### config.mk
export PLATFORM = ihp-sg13g2
export DESIGN_NAME = encoder_display_scanner_flat
export DESIGN_NICKNAME = d
export VERILOG_FILES = /design/src/rtl/encoder_display_scanner_if.sv /design/src/rtl/encoder_display_scanner.sv /design/src/flat_wrapper.sv
export SDC_FILE = /design/constraint.sdc
export NUM_CORES = 1
export LEC_CHECK = 0
export BUFFER_PORTS_ARGS = -buffer_cell sg13g2_buf_2
export CAP_MARGIN = 25
export CORE_ASPECT_RATIO = 1.4
export CORE_MARGIN = 20
export CORE_UTILIZATION = 58
export DETAILED_ROUTE_END_ITERATION = 7
export PLACE_DENSITY = 0.83
export SLEW_MARGIN = 30
export SYNTH_ARGS = -nofsm -noshare
export SYNTH_HDL_FRONTEND = slang
export SYNTH_SLANG_ARGS = --single-unit
export TNS_END_PERCENT = 50
### constraint.sdc
create_clock -name clk -period 2.1 [get_ports clk]
set_clock_uncertainty 0.15 [all_clocks]
set_input_delay 0.105 -clock clk [delete_from_list [all_inputs] [get_ports clk]]
set_output_delay 0.105 -clock clk [all_outputs]
set_load 0.01 [all_outputs]
### src/rtl/encoder_display_scanner_if.sv
// Display-scanner bus: value/update handshake from the position source plus the
// multiplexed seven-segment pins.
interface encoder_display_scanner_if #(
  parameter int unsigned DATA_W     = 16,
  parameter int unsigned NUM_DIGITS = 4
);
  localparam int unsigned IDX_W = (NUM_DIGITS > 1) ? $clog2(NUM_DIGITS) : 1;

  logic [DATA_W-1:0]     value;
  logic                  update_req;
  logic                  update_ack;
  logic [6:0]            seg;
  logic [NUM_DIGITS-1:0] digit_en;
  logic [IDX_W-1:0]      digit_idx;

  modport master (
    output value,
    output update_req,
    input  update_ack,
    input  seg,
    input  digit_en,
    input  digit_idx
  );

  modport slave (
    input  value,
    input  update_req,
    output update_ack,
    output seg,
    output digit_en,
    output digit_idx
  );
endinterface

### src/rtl/encoder_display_scanner.sv
// Scans a tear-free hex snapshot of a position value across NUM_DIGITS common-anode digits.
// Optional build macro LEADING_ZERO_BLANK_EN darkens leading-zero digits above digit 0.
module encoder_display_scanner #(
  parameter int unsigned DATA_W       = 16,
  parameter int unsigned NUM_DIGITS   = 4,
  parameter int unsigned SCAN_DIV     = 12000,
  parameter int unsigned BLANK_CYCLES = 64
) (
  input  logic                      clk,
  input  logic                      rst,
  encoder_display_scanner_if.slave  bus
);

  localparam int unsigned IdxW   = (NUM_DIGITS > 1) ? $clog2(NUM_DIGITS) : 1;
  localparam int unsigned MaxCnt = (SCAN_DIV > BLANK_CYCLES) ? SCAN_DIV : BLANK_CYCLES;
  localparam int unsigned CntW   = $clog2(MaxCnt + 1);

  if (NUM_DIGITS * 4 > DATA_W) begin : g_bad_width
    $error("NUM_DIGITS*4 must not exceed DATA_W");
  end
  if (SCAN_DIV < 1 || BLANK_CYCLES < 1) begin : g_bad_timing
    $error("SCAN_DIV and BLANK_CYCLES must be at least 1");
  end

  typedef enum logic [0:0] {StBlank, StShow} state_e;

  state_e                state_q, state_d;
  logic [CntW-1:0]       cnt_q, cnt_d;
  logic [IdxW-1:0]       idx_q, idx_d;
  logic [DATA_W-1:0]     snap_q, snap_d;
  logic                  ack_q, ack_d;
  logic [6:0]            seg_q, seg_d;
  logic [NUM_DIGITS-1:0] en_q, en_d;
  logic                  lz_dark;

  function automatic logic [6:0] hex_glyph(input logic [3:0] nyb);
    logic [6:0] g;
    case (nyb)
      4'h0:    g = 7'b1000000;
      4'h1:    g = 7'b1111001;
      4'h2:    g = 7'b0100100;
      4'h3:    g = 7'b0110000;
      4'h4:    g = 7'b0011001;
      4'h5:    g = 7'b0010010;
      4'h6:    g = 7'b0000010;
      4'h7:    g = 7'b1111000;
      4'h8:    g = 7'b0000000;
      4'h9:    g = 7'b0010000;
      4'hA:    g = 7'b0001000;
      4'hB:    g = 7'b0000011;
      4'hC:    g = 7'b1000110;
      4'hD:    g = 7'b0100001;
      4'hE:    g = 7'b0000110;
      default: g = 7'b0001110;
    endcase
    return g;
  endfunction

`ifdef LEADING_ZERO_BLANK_EN
  // True when idx > 0 and every nybble from idx upward is zero.
  function automatic logic lead_zero(input logic [DATA_W-1:0] snap, input logic [IdxW-1:0] idx);
    logic nz;
    nz = 1'b0;
    for (int k = 0; k < int'(NUM_DIGITS); k++) begin
      if (k >= int'(idx) && snap[4*k +: 4] != 4'h0) nz = 1'b1;
    end
    return (idx != '0) && !nz;
  endfunction

  assign lz_dark = lead_zero(snap_d, idx_d);
`else
  assign lz_dark = 1'b0;
`endif

  // State register and registered outputs.
  always_ff @(posedge clk) begin
    if (rst) begin
      state_q <= StBlank;
      // Primed so the first blank slot after reset is BLANK_CYCLES long.
      cnt_q   <= CntW'(BLANK_CYCLES - 1);
      idx_q   <= '0;
      snap_q  <= '0;
      ack_q   <= 1'b0;
      seg_q   <= 7'h7F;
      en_q    <= '1;
    end else begin
      state_q <= state_d;
      cnt_q   <= cnt_d;
      idx_q   <= idx_d;
      snap_q  <= snap_d;
      ack_q   <= ack_d;
      seg_q   <= seg_d;
      en_q    <= en_d;
    end
  end

  // Next-state: slot timing, digit advance and frame-boundary snapshot load.
  always_comb begin
    state_d = state_q;
    cnt_d   = cnt_q;
    idx_d   = idx_q;
    snap_d  = snap_q;
    ack_d   = 1'b0;
    case (state_q)
      StBlank: begin
        if (cnt_q == '0) begin
          state_d = StShow;
          cnt_d   = CntW'(SCAN_DIV - 1);
        end else begin
          cnt_d = cnt_q - 1'b1;
        end
      end
      default: begin
        if (cnt_q == '0) begin
          state_d = StBlank;
          cnt_d   = CntW'(BLANK_CYCLES - 1);
          if (idx_q == IdxW'(NUM_DIGITS - 1)) begin
            idx_d = '0;
            if (bus.update_req) begin
              snap_d = bus.value;
              ack_d  = 1'b1;
            end
          end else begin
            idx_d = idx_q + 1'b1;
          end
        end else begin
          cnt_d = cnt_q - 1'b1;
        end
      end
    endcase
  end

  // Outputs are derived from next-state values so the pins switch on the same edge as the FSM.
  always_comb begin
    seg_d = 7'h7F;
    en_d  = '1;
    if (state_d == StShow && !lz_dark) begin
      en_d[idx_d] = 1'b0;
      seg_d       = hex_glyph(snap_d[4*idx_d +: 4]);
    end
  end

  assign bus.update_ack = ack_q;
  assign bus.seg        = seg_q;
  assign bus.digit_en   = en_q;
  assign bus.digit_idx  = idx_q;

endmodule

### src/flat_wrapper.sv
// flat-port wrapper written by rule: the top's interface ports become plain ports
module encoder_display_scanner_flat 
#(
  parameter int unsigned DATA_W       = 16,
  parameter int unsigned NUM_DIGITS   = 4,
  parameter int unsigned SCAN_DIV     = 12000,
  parameter int unsigned BLANK_CYCLES = 64
)
  (clk, rst, bus_value, bus_update_req, bus_update_ack, bus_seg, bus_digit_en, bus_digit_idx);
  encoder_display_scanner_if #(.DATA_W(DATA_W), .NUM_DIGITS(NUM_DIGITS)) bus_i ();
  input  logic clk;
  input  logic rst;
  input wire logic [$bits(bus_i.value)-1:0] bus_value;
  input wire logic [$bits(bus_i.update_req)-1:0] bus_update_req;
  output wire logic [$bits(bus_i.update_ack)-1:0] bus_update_ack;
  output wire logic [$bits(bus_i.seg)-1:0] bus_seg;
  output wire logic [$bits(bus_i.digit_en)-1:0] bus_digit_en;
  output wire logic [$bits(bus_i.digit_idx)-1:0] bus_digit_idx;
  assign bus_i.value = bus_value;
  assign bus_i.update_req = bus_update_req;
  assign bus_update_ack = bus_i.update_ack;
  assign bus_seg = bus_i.seg;
  assign bus_digit_en = bus_i.digit_en;
  assign bus_digit_idx = bus_i.digit_idx;
  encoder_display_scanner #(.DATA_W(DATA_W), .NUM_DIGITS(NUM_DIGITS), .SCAN_DIV(SCAN_DIV), .BLANK_CYCLES(BLANK_CYCLES)) u_core (.clk(clk), .rst(rst), .bus(bus_i));
endmodule
==> impl_metrics.toml, run 1 <==
[power]
leakage_nw = 144
power_density_mw_per_mm2 = 281
ir_drop_mv = 5.09

[timing]
fmax_mhz = 514
hold_viol = 0
fin_crit_sh = 0.926
fin_crit_ps = 1950
slew_headroom = 0.843
setup_viol = 0
worst-slew-pin-transition_ps = 393
tns_ps = 0
drv_slew = 0
rsz0062_at_grt = "false"
drv_fanout = 0

[global_routing]
track_usage = 0.0703
grt_pass1_wl_um = 12400
grt_max_degree = 9
grt_overflow = 0
grt_pass1_vias = 2056
antenna_found_initial = 0

[worst_setup_path]
regToRegSetupSlack_ps = 150
crit_type = "flip-flop to flip-flop"
r2r-end = "u_core.bus.seg[2]"
cp_data_required_time_ps = 2050
worstPathArrival_ps = 1890
slowest_delay_ps = 360
critPathLaunchType = "flip-flop"
critPathCaptureType = "flip-flop"
r2r_start = "u_core.cnt_q[5]"
crit_chain = "nor4_1 > and2_1 > buf_1 > a21oi_1 > nor4_2 > mux2_1 > o21ai_1"
cp_max_fo = 8
critical_path.startpoint = "u_core.cnt_q[5]"
rr_worst_depth = 7
cpMaxStageDelayCell = "nor4_2"

[placement]
place_inst = 347
placed_cell_area_mm2 = 0.00499
portBuffers = 32
hpwl_um = 5720
gp_congestion = 0.500

[worst_hold_path]
holdPathEnd = "u_core.snap_q[7]"
whs_path_depth = 2
hold_path_startpoint = "u_core.snap_q[7]"
hold_path.class = "flip-flop to flip-flop"

[routing]
vias_per_cell = 5.67
wirelength_um = 7730
drt_pass1_iterations = 4
drt_iter0_drc = 119
wl_per_cell_um = 20.6
vias = 2131
drc_errors = 0
ant_nets = 0

[clock_network]
cts_buffer_depth = 2
htree_levels = 3
cts.clk_slew.worst_paths_ps = 40
cts-resized-gates = 0
cts_tree = "built"
cts.sinks = 45
clock-root-buffer = "buf_4"
numCtsBuffers = 9
clk_latency_ps = 230
cts_hold_buf = 17
cts_setup_buffers = 0

[synthesis]
synth.avg_cell_area_um2 = 16.6
synth_area_mm2 = 0.00442
synth_warnings = 1
synth_seq_cells = 45
ys_types = 33
synthFlopType = "dfrbpq_1"
syn_inst = 266
yosysSeqAreaShare = 0.498

[floorplanning]
die_y_um = 143
core_area_mm2 = 0.00722
die_area_mm2 = 0.0163
n_tap_cell = 0
fp-row-count = 26
die_w_um = 114
io_pins = 33
initial_core_util = 0.613

[layout]
drive_gt1_frac = 0.133
syn2layout_area_growth_pct = 22.5
final_area_mm2 = 0.00542
regArea_mm2 = 0.00220
fillers = 317
nets = 394
antenna_cells = 0
final_cells = 376
final_common_cell = "nand2_1"
most-common-layout-cells = "53 x nand2_1, 45 x dfrbpq_1, 45 x tiehi, 32 x buf_2, 31 x a21oi_1"
multiInputGateArea_mm2 = 0.00197

[status]
outcome = "finished clean"

[flow_run]
cap_violations = 0
[registers in the layout, summed over array words and instances, names as in the netlist]
register / cells
u_core.cnt_q: 14
u_core.bus.seg: 7
u_core.bus.digit_en: 4
u_core.snap_q: 16
u_core.bus.digit_idx: 2
u_core.state_q: 1
u_core.bus.update_ack: 1
[per-layer routing]
metal	global-route usage	routed length, um	vias to the layer above
Metal2	0.206	4720	953
Metal4	0.000600	132	4
Metal5	0	12	-
Metal3	0.0895	2870	37
Metal1	-	-	1137
[worst max path at each step]
stage and endpoint:
5_1_grt u_core.bus.seg[3], 4_1_cts u_core.bus.seg[2], 6_report u_core.bus.seg[2], 2_1_floorplan u_core.bus.seg[3]
3_3_place_gp u_core.bus.seg[3], 3_5_place_dp u_core.bus.seg[2]
[worst max-delay path: cells and delay by family (launching register included)]
family	cells	cell delay, ps
and+or+nand+nor	3	850
muxes	1	240
AOI/OAI and AO/OA	2	210
DFF	1	200
buffers and inverters	1	160
[kinds of logic (layout without fill, tap and decap cells)]
| kind of cell | count (synthesis) | after routing | share of synthesized area |
|---|---|---|---|
| other cells | 1 | 45 | 0.00164 |
| buf+inv | 23 | 89 | 0.0541 |
| flops | 45 | 45 | 0.498 |
| simple gates | 131 | 131 | 0.281 |
| mux | 6 | 6 | 0.0246 |
| compound gates | 53 | 53 | 0.117 |
| xor+xnor | 7 | 7 | 0.0230 |
[final cells by class]
type	count	share of cell area
repair buffers	74	0.138
tie cells	45	0.0603
clock inverters	3	0.00301
inverters	3	0.00335
multi-input cells	197	0.364
clock buffers	9	0.0241
flip-flops and latches	45	0.407
[per-stage QoR]
stage               setup slack [ps]  power [W]  utilization  hold slack [ps]
finish                           154    0.00152        0.751              157
global route                    53.3    0.00157        0.751              177
CTS                              187    0.00153        0.751              156
detailed placement               204    0.00117        0.692             92.3
global placement                 295    0.00117        0.692             92.4
floorplan                        412    0.00115            -             60.8
[Yosys cell counts (4+ instances only)]
library cell	instances	share of area
and4_1	5	0.016
and3_1	5	0.014
nor3_1	5	0.010
nor4_1	5	0.012
o21ai_1	14	0.029
nor2_1	11	0.018
nor4_2	6	0.030
or3_1	4	0.011
xnor2_1	4	0.013
nor2b_1	5	0.010
a221oi_1	6	0.020
mux2_1	6	0.025
nand2b_1	16	0.033
a21oi_1	31	0.064
nand3_1	7	0.014
dfrbpq_1	45	0.50
buf_1	14	0.023
nand2_1	53	0.087
[power breakdown]
group          switching (W)  internal (W)  total [W]
clock network       0.000183      0.000162   0.000345
logic              0.0000260     0.0000323  0.0000583
registers         0.00000346       0.00112    0.00112
total               0.000212       0.00131    0.00152
(Power assumes the default switching activity.)
==> run 2, diff against run 1 <==
- CORE_UTILIZATION: 58 -> 40
- PLACE_DENSITY: 0.83 -> 0.6
==> impl_metrics.toml, run 2 (synthesis results as in run 1) <==
[worst_setup_path]
rr_worst_depth = 8
worstPathArrival_ps = 1810
regToRegSetupSlack_ps = 240
r2r_start = "u_core.cnt_q[5]"
critPathLaunchType = "flip-flop"
critPathCaptureType = "flip-flop"
cp_max_fo = 8
cp_data_required_time_ps = 2050
crit_type = "flip-flop to flip-flop"
r2r-end = "u_core.bus.seg[3]"

[routing]
wl_metal3_um = 3040
vias_per_cell = 5.56
drc_errors = 0
drt_iter0_drc = 86
vias = 2085
maxUsedRoutingLayer = "Metal4"
drt_pass1_iterations = 4
wirelength_um = 7610
routed-wl-metal4_um = 202
ant_nets = 0
wl_metal2_um = 4360
wl_per_cell_um = 20.3

[timing]
worst-slew-pin-transition_ps = 380
fin_crit_ps = 1860
fin_crit_sh = 0.886
drv_slew = 0
slew_headroom = 0.849
hold_viol = 0
setup_viol = 0
drv_fanout = 0
tns_ps = 0
rsz0062_at_grt = "false"
fmax_mhz = 538

[layout]
final_cells = 375
antenna_cells = 0
final_common_cell = "nand2_1"
regMostFlops = "u_core.snap_q"
largest_register_ff_count = 16
syn2layout_area_growth_pct = 23.1
nets = 393
drive_gt1_frac = 0.144
most-common-layout-cells = "53 x nand2_1, 45 x dfrbpq_1, 45 x tiehi, 34 x buf_2, 31 x a21oi_1"

[clock_network]
cts-resized-gates = 0
cts_setup_buffers = 0
numCtsBuffers = 9
cts.clk_slew.worst_paths_ps = 40
htree_levels = 3
cts_hold_buf = 17
clock-root-buffer = "buf_4"
cts_buffer_depth = 2
clk_latency_ps = 230
cts.sinks = 45
cts_tree = "built"

[flow_run]
cap_violations = 0

[global_routing]
grt_pass1_vias = 2149
grt_overflow = 0
track_usage = 0.0537
grt_max_degree = 9
antenna_found_initial = 0
grt_pass1_wl_um = 12700

[floorplanning]
n_tap_cell = 0
initial_core_util = 0.414
die_y_um = 164
core_area_mm2 = 0.0107
die_w_um = 129
die_area_mm2 = 0.0212
io_pins = 33
fp-row-count = 32

[placement]
hpwl_um = 5960
gp_congestion = 0.488
portBuffers = 32
place_inst = 346

[worst_hold_path]
whs_path_depth = 2
hold_path.class = "flip-flop to flip-flop"
holdPathEnd = "u_core.snap_q[4]"
hold_path_startpoint = "u_core.snap_q[4]"

[status]
outcome = "finished clean"

[power]
ir_drop_mv = 9.41
power_density_mw_per_mm2 = 280
leakage_nw = 349
-- run 2: changes by cell type in the layout (fill, tap and decap cells not counted), sizes merged --
cell,before,now
buf,66,65
-- run 2: worst max path at each step --
stage | startpoint | end | depth (start not counted) | slack [ps]
2_1_floorplan | u_core.cnt_q[0] | u_core.bus.seg[3] | 9 | 410
3_3_place_gp | u_core.cnt_q[5] | u_core.bus.seg[6] | 9 | 300
3_5_place_dp | u_core.cnt_q[5] | u_core.bus.seg[3] | 8 | 260
4_1_cts | u_core.cnt_q[5] | u_core.bus.seg[3] | 8 | 250
5_1_grt | u_core.cnt_q[5] | u_core.bus.seg[3] | 7 | 100
6_report | u_core.cnt_q[5] | u_core.bus.seg[3] | 8 | 240
-- run 2: per-layer routing --
layer	global-route usage	vias to the layer above
Metal5	0	-
Metal4	0	0
Metal3	0.0780	31
Metal2	0.144	919
Metal1	-	1135
-- run 2: worst max-delay path, stage by stage (launching register included) --
cell and delay, ps:
dfrbpq_1 200, nor4_1 230, and2_1 250, buf_8 130, a221oi_1 100, nor4_2 340, nor2_1 110, a22oi_1 100
nand4_1 110
-- run 2: power by group --
part | switching (W) | internal (W)
registers | 0.00000363 | 0.00112
clock network | 0.000184 | 0.000162
logic | 0.0000240 | 0.0000320
-- run 2: final cells by class --
cell class	count	area [um2]
Multi-Input combinational cell	197	1970
Tie cell	45	327
Inverter	3	18.1
Clock inverter	3	16.3
Timing Repair Buffer	73	778
Fill cell	634	5240
Sequential cell	45	2200
Clock buffer	9	131
-- run 2: metrics by stage --
stage	hold slack (ps)	power [W]	utilization	setup slack, ps	area [um2]
3_5_place_dp	112	0.00117	0.470	260	5020
3_3_place_gp	116	0.00117	0.470	303	5020
2_1_floorplan	60.8	0.00115	-	412	4740
4_1_cts	156	0.00154	0.510	248	5450
6_report	156	0.00152	0.510	240	5450
5_1_grt	167	0.00158	0.510	95.6	5450
==> run 3, diff against run 2 <==
- CORE_ASPECT_RATIO: 1.4 -> not set
- PLACE_DENSITY: 0.6 -> 0.63
- REMOVE_ABC_BUFFERS: not set -> 1
- clock period: 2.1 -> 1.7 ns (I/O delays scaled with it)
==> impl_metrics.toml, run 3 (synthesis results as in run 1) <==
[timing]
fmax_mhz = 602
tns_ps = 0
fin_ws_ps = 37.8
hold_viol = 0
worst-slew-pin-transition_ps = 259
rsz0062_at_grt = "true"
fin_crit_ps = 1660
drv_fanout = 0
drv_slew = 0
fin_crit_sh = 0.978
slew_headroom = 0.897
setup_viol = 0

[power]
p_total_w = 0.00188
leakage_nw = 333
power_density_mw_per_mm2 = 325
ir_drop_mv = 4.40

[clock_network]
numCtsBuffers = 9
htree_levels = 3
cts.clk_slew.worst_paths_ps = 40
cts_tree = "built"
clk_latency_ps = 230
cts_buffer_depth = 2
clock-root-buffer = "buf_4"
cts.sinks = 45

[layout]
nets = 426
largest_register_ff_count = 16
multiInputGateArea_mm2 = 0.00204
regArea_mm2 = 0.00221
final_area_mm2 = 0.00580
antenna_cells = 0
fillers = 606
final_common_cell = "nand2_1"
syn2layout_area_growth_pct = 31.1
regMostFlops = "u_core.snap_q"
drive_gt1_frac = 0.191
post-route-util = 0.543
most-common-layout-cells = "53 x nand2_1, 45 x tiehi, 44 x buf_1, 40 x buf_2, 40 x dfrbpq_1"

[global_routing]
grt_pass1_wl_um = 12800
grt_pass1_vias = 2193
grt_max_degree = 9
grt_overflow = 0
antenna_found_initial = 0
track_usage = 0.0525

[routing]
drc_errors = 0
drt_iter0_drc = 151
vias_per_cell = 5.27
maxUsedRoutingLayer = "Metal4"
ant_nets = 0
vias = 2152
wl_metal2_um = 4290
routed-wl-metal4_um = 215
drt_pass1_iterations = 4
wl_metal3_um = 3370
wl_per_cell_um = 19.3
wirelength_um = 7870

[worst_setup_path]
worstPathArrival_ps = 1610
cp_data_required_time_ps = 1650
cp_max_fo = 5
critPathLaunchType = "flip-flop"
critPathCaptureType = "flip-flop"
crit_type = "flip-flop to flip-flop"

[status]
outcome = "finished clean"

[floorplanning]
n_tap_cell = 0
die_y_um = 145
core_area_mm2 = 0.0107
initial_core_util = 0.414
io_pins = 33
die_w_um = 145
fp-row-count = 27
die_area_mm2 = 0.0211

[worst_hold_path]
hold_path.class = "input port to flip-flop"

[placement]
place_ws_ps = -63.4
gp_congestion = 0.492
hpwl_um = 5840
portBuffers = 32
placed_cell_area_mm2 = 0.00515

[flow_run]
cap_violations = 0
## run 3: power breakdown
part / switching, W / internal, W
Clock: 0.000227 / 0.000200
Sequential: 0.00000233 / 0.00138
Combinational: 0.0000328 / 0.0000411
## run 3: critical path, cell delays in order (launching register included)
cell and delay (ps):
dfrbpq_2 190, nor4_2 150, and3_2 190, buf_8 90
a21oi_1 70, nor4_2 200, buf_2 160, nand2b_1 100
mux2_1 140, o21ai_1 100
## run 3: layer usage
metal,vias to the layer above,track usage
Metal5,-,0
Metal4,0,0.00109
Metal3,35,0.0808
Metal2,917,0.135
Metal1,1200,-
## run 3: final cells by class
cell class                 count  area share
timing repair buffer         106       0.181
multi-input combinational    197       0.352
clock buffer                   9      0.0225
tie                           45      0.0563
inverter                       3     0.00313
clock inverter                 3     0.00282
sequential                    45       0.382
## run 3: path summary, 6_finish.rpt
path                     from                    end  slack, ps  cells past startpoint
min            bus_update_req  u_core.bus.update_ack        130                      5
max           u_core.cnt_q[8]      u_core.bus.seg[6]         40                      9
min reg2reg  u_core.snap_q[5]       u_core.snap_q[5]        150                      2
max reg2reg   u_core.cnt_q[8]      u_core.bus.seg[6]         40                      9
## run 3: metrics by stage
stage	cells	hold WS (ps)
final	408	129
after floorplan	290	-12.3
after CTS	400	117
after global placement	367	105
after global routing	408	143
after detailed placement	367	106
## run 3: what timing repair did
| action | CTS | global route |
|---|---|---|
| setup buffers | 4 | 8 |
| gates resized for setup | 3 | 20 |
| endpoints found under the hold margin | 17 | 0 |
| setup endpoints to repair | 21 | 25 |
| hold buffers | 17 | 0 |
| pin swaps | 3 | 13 |
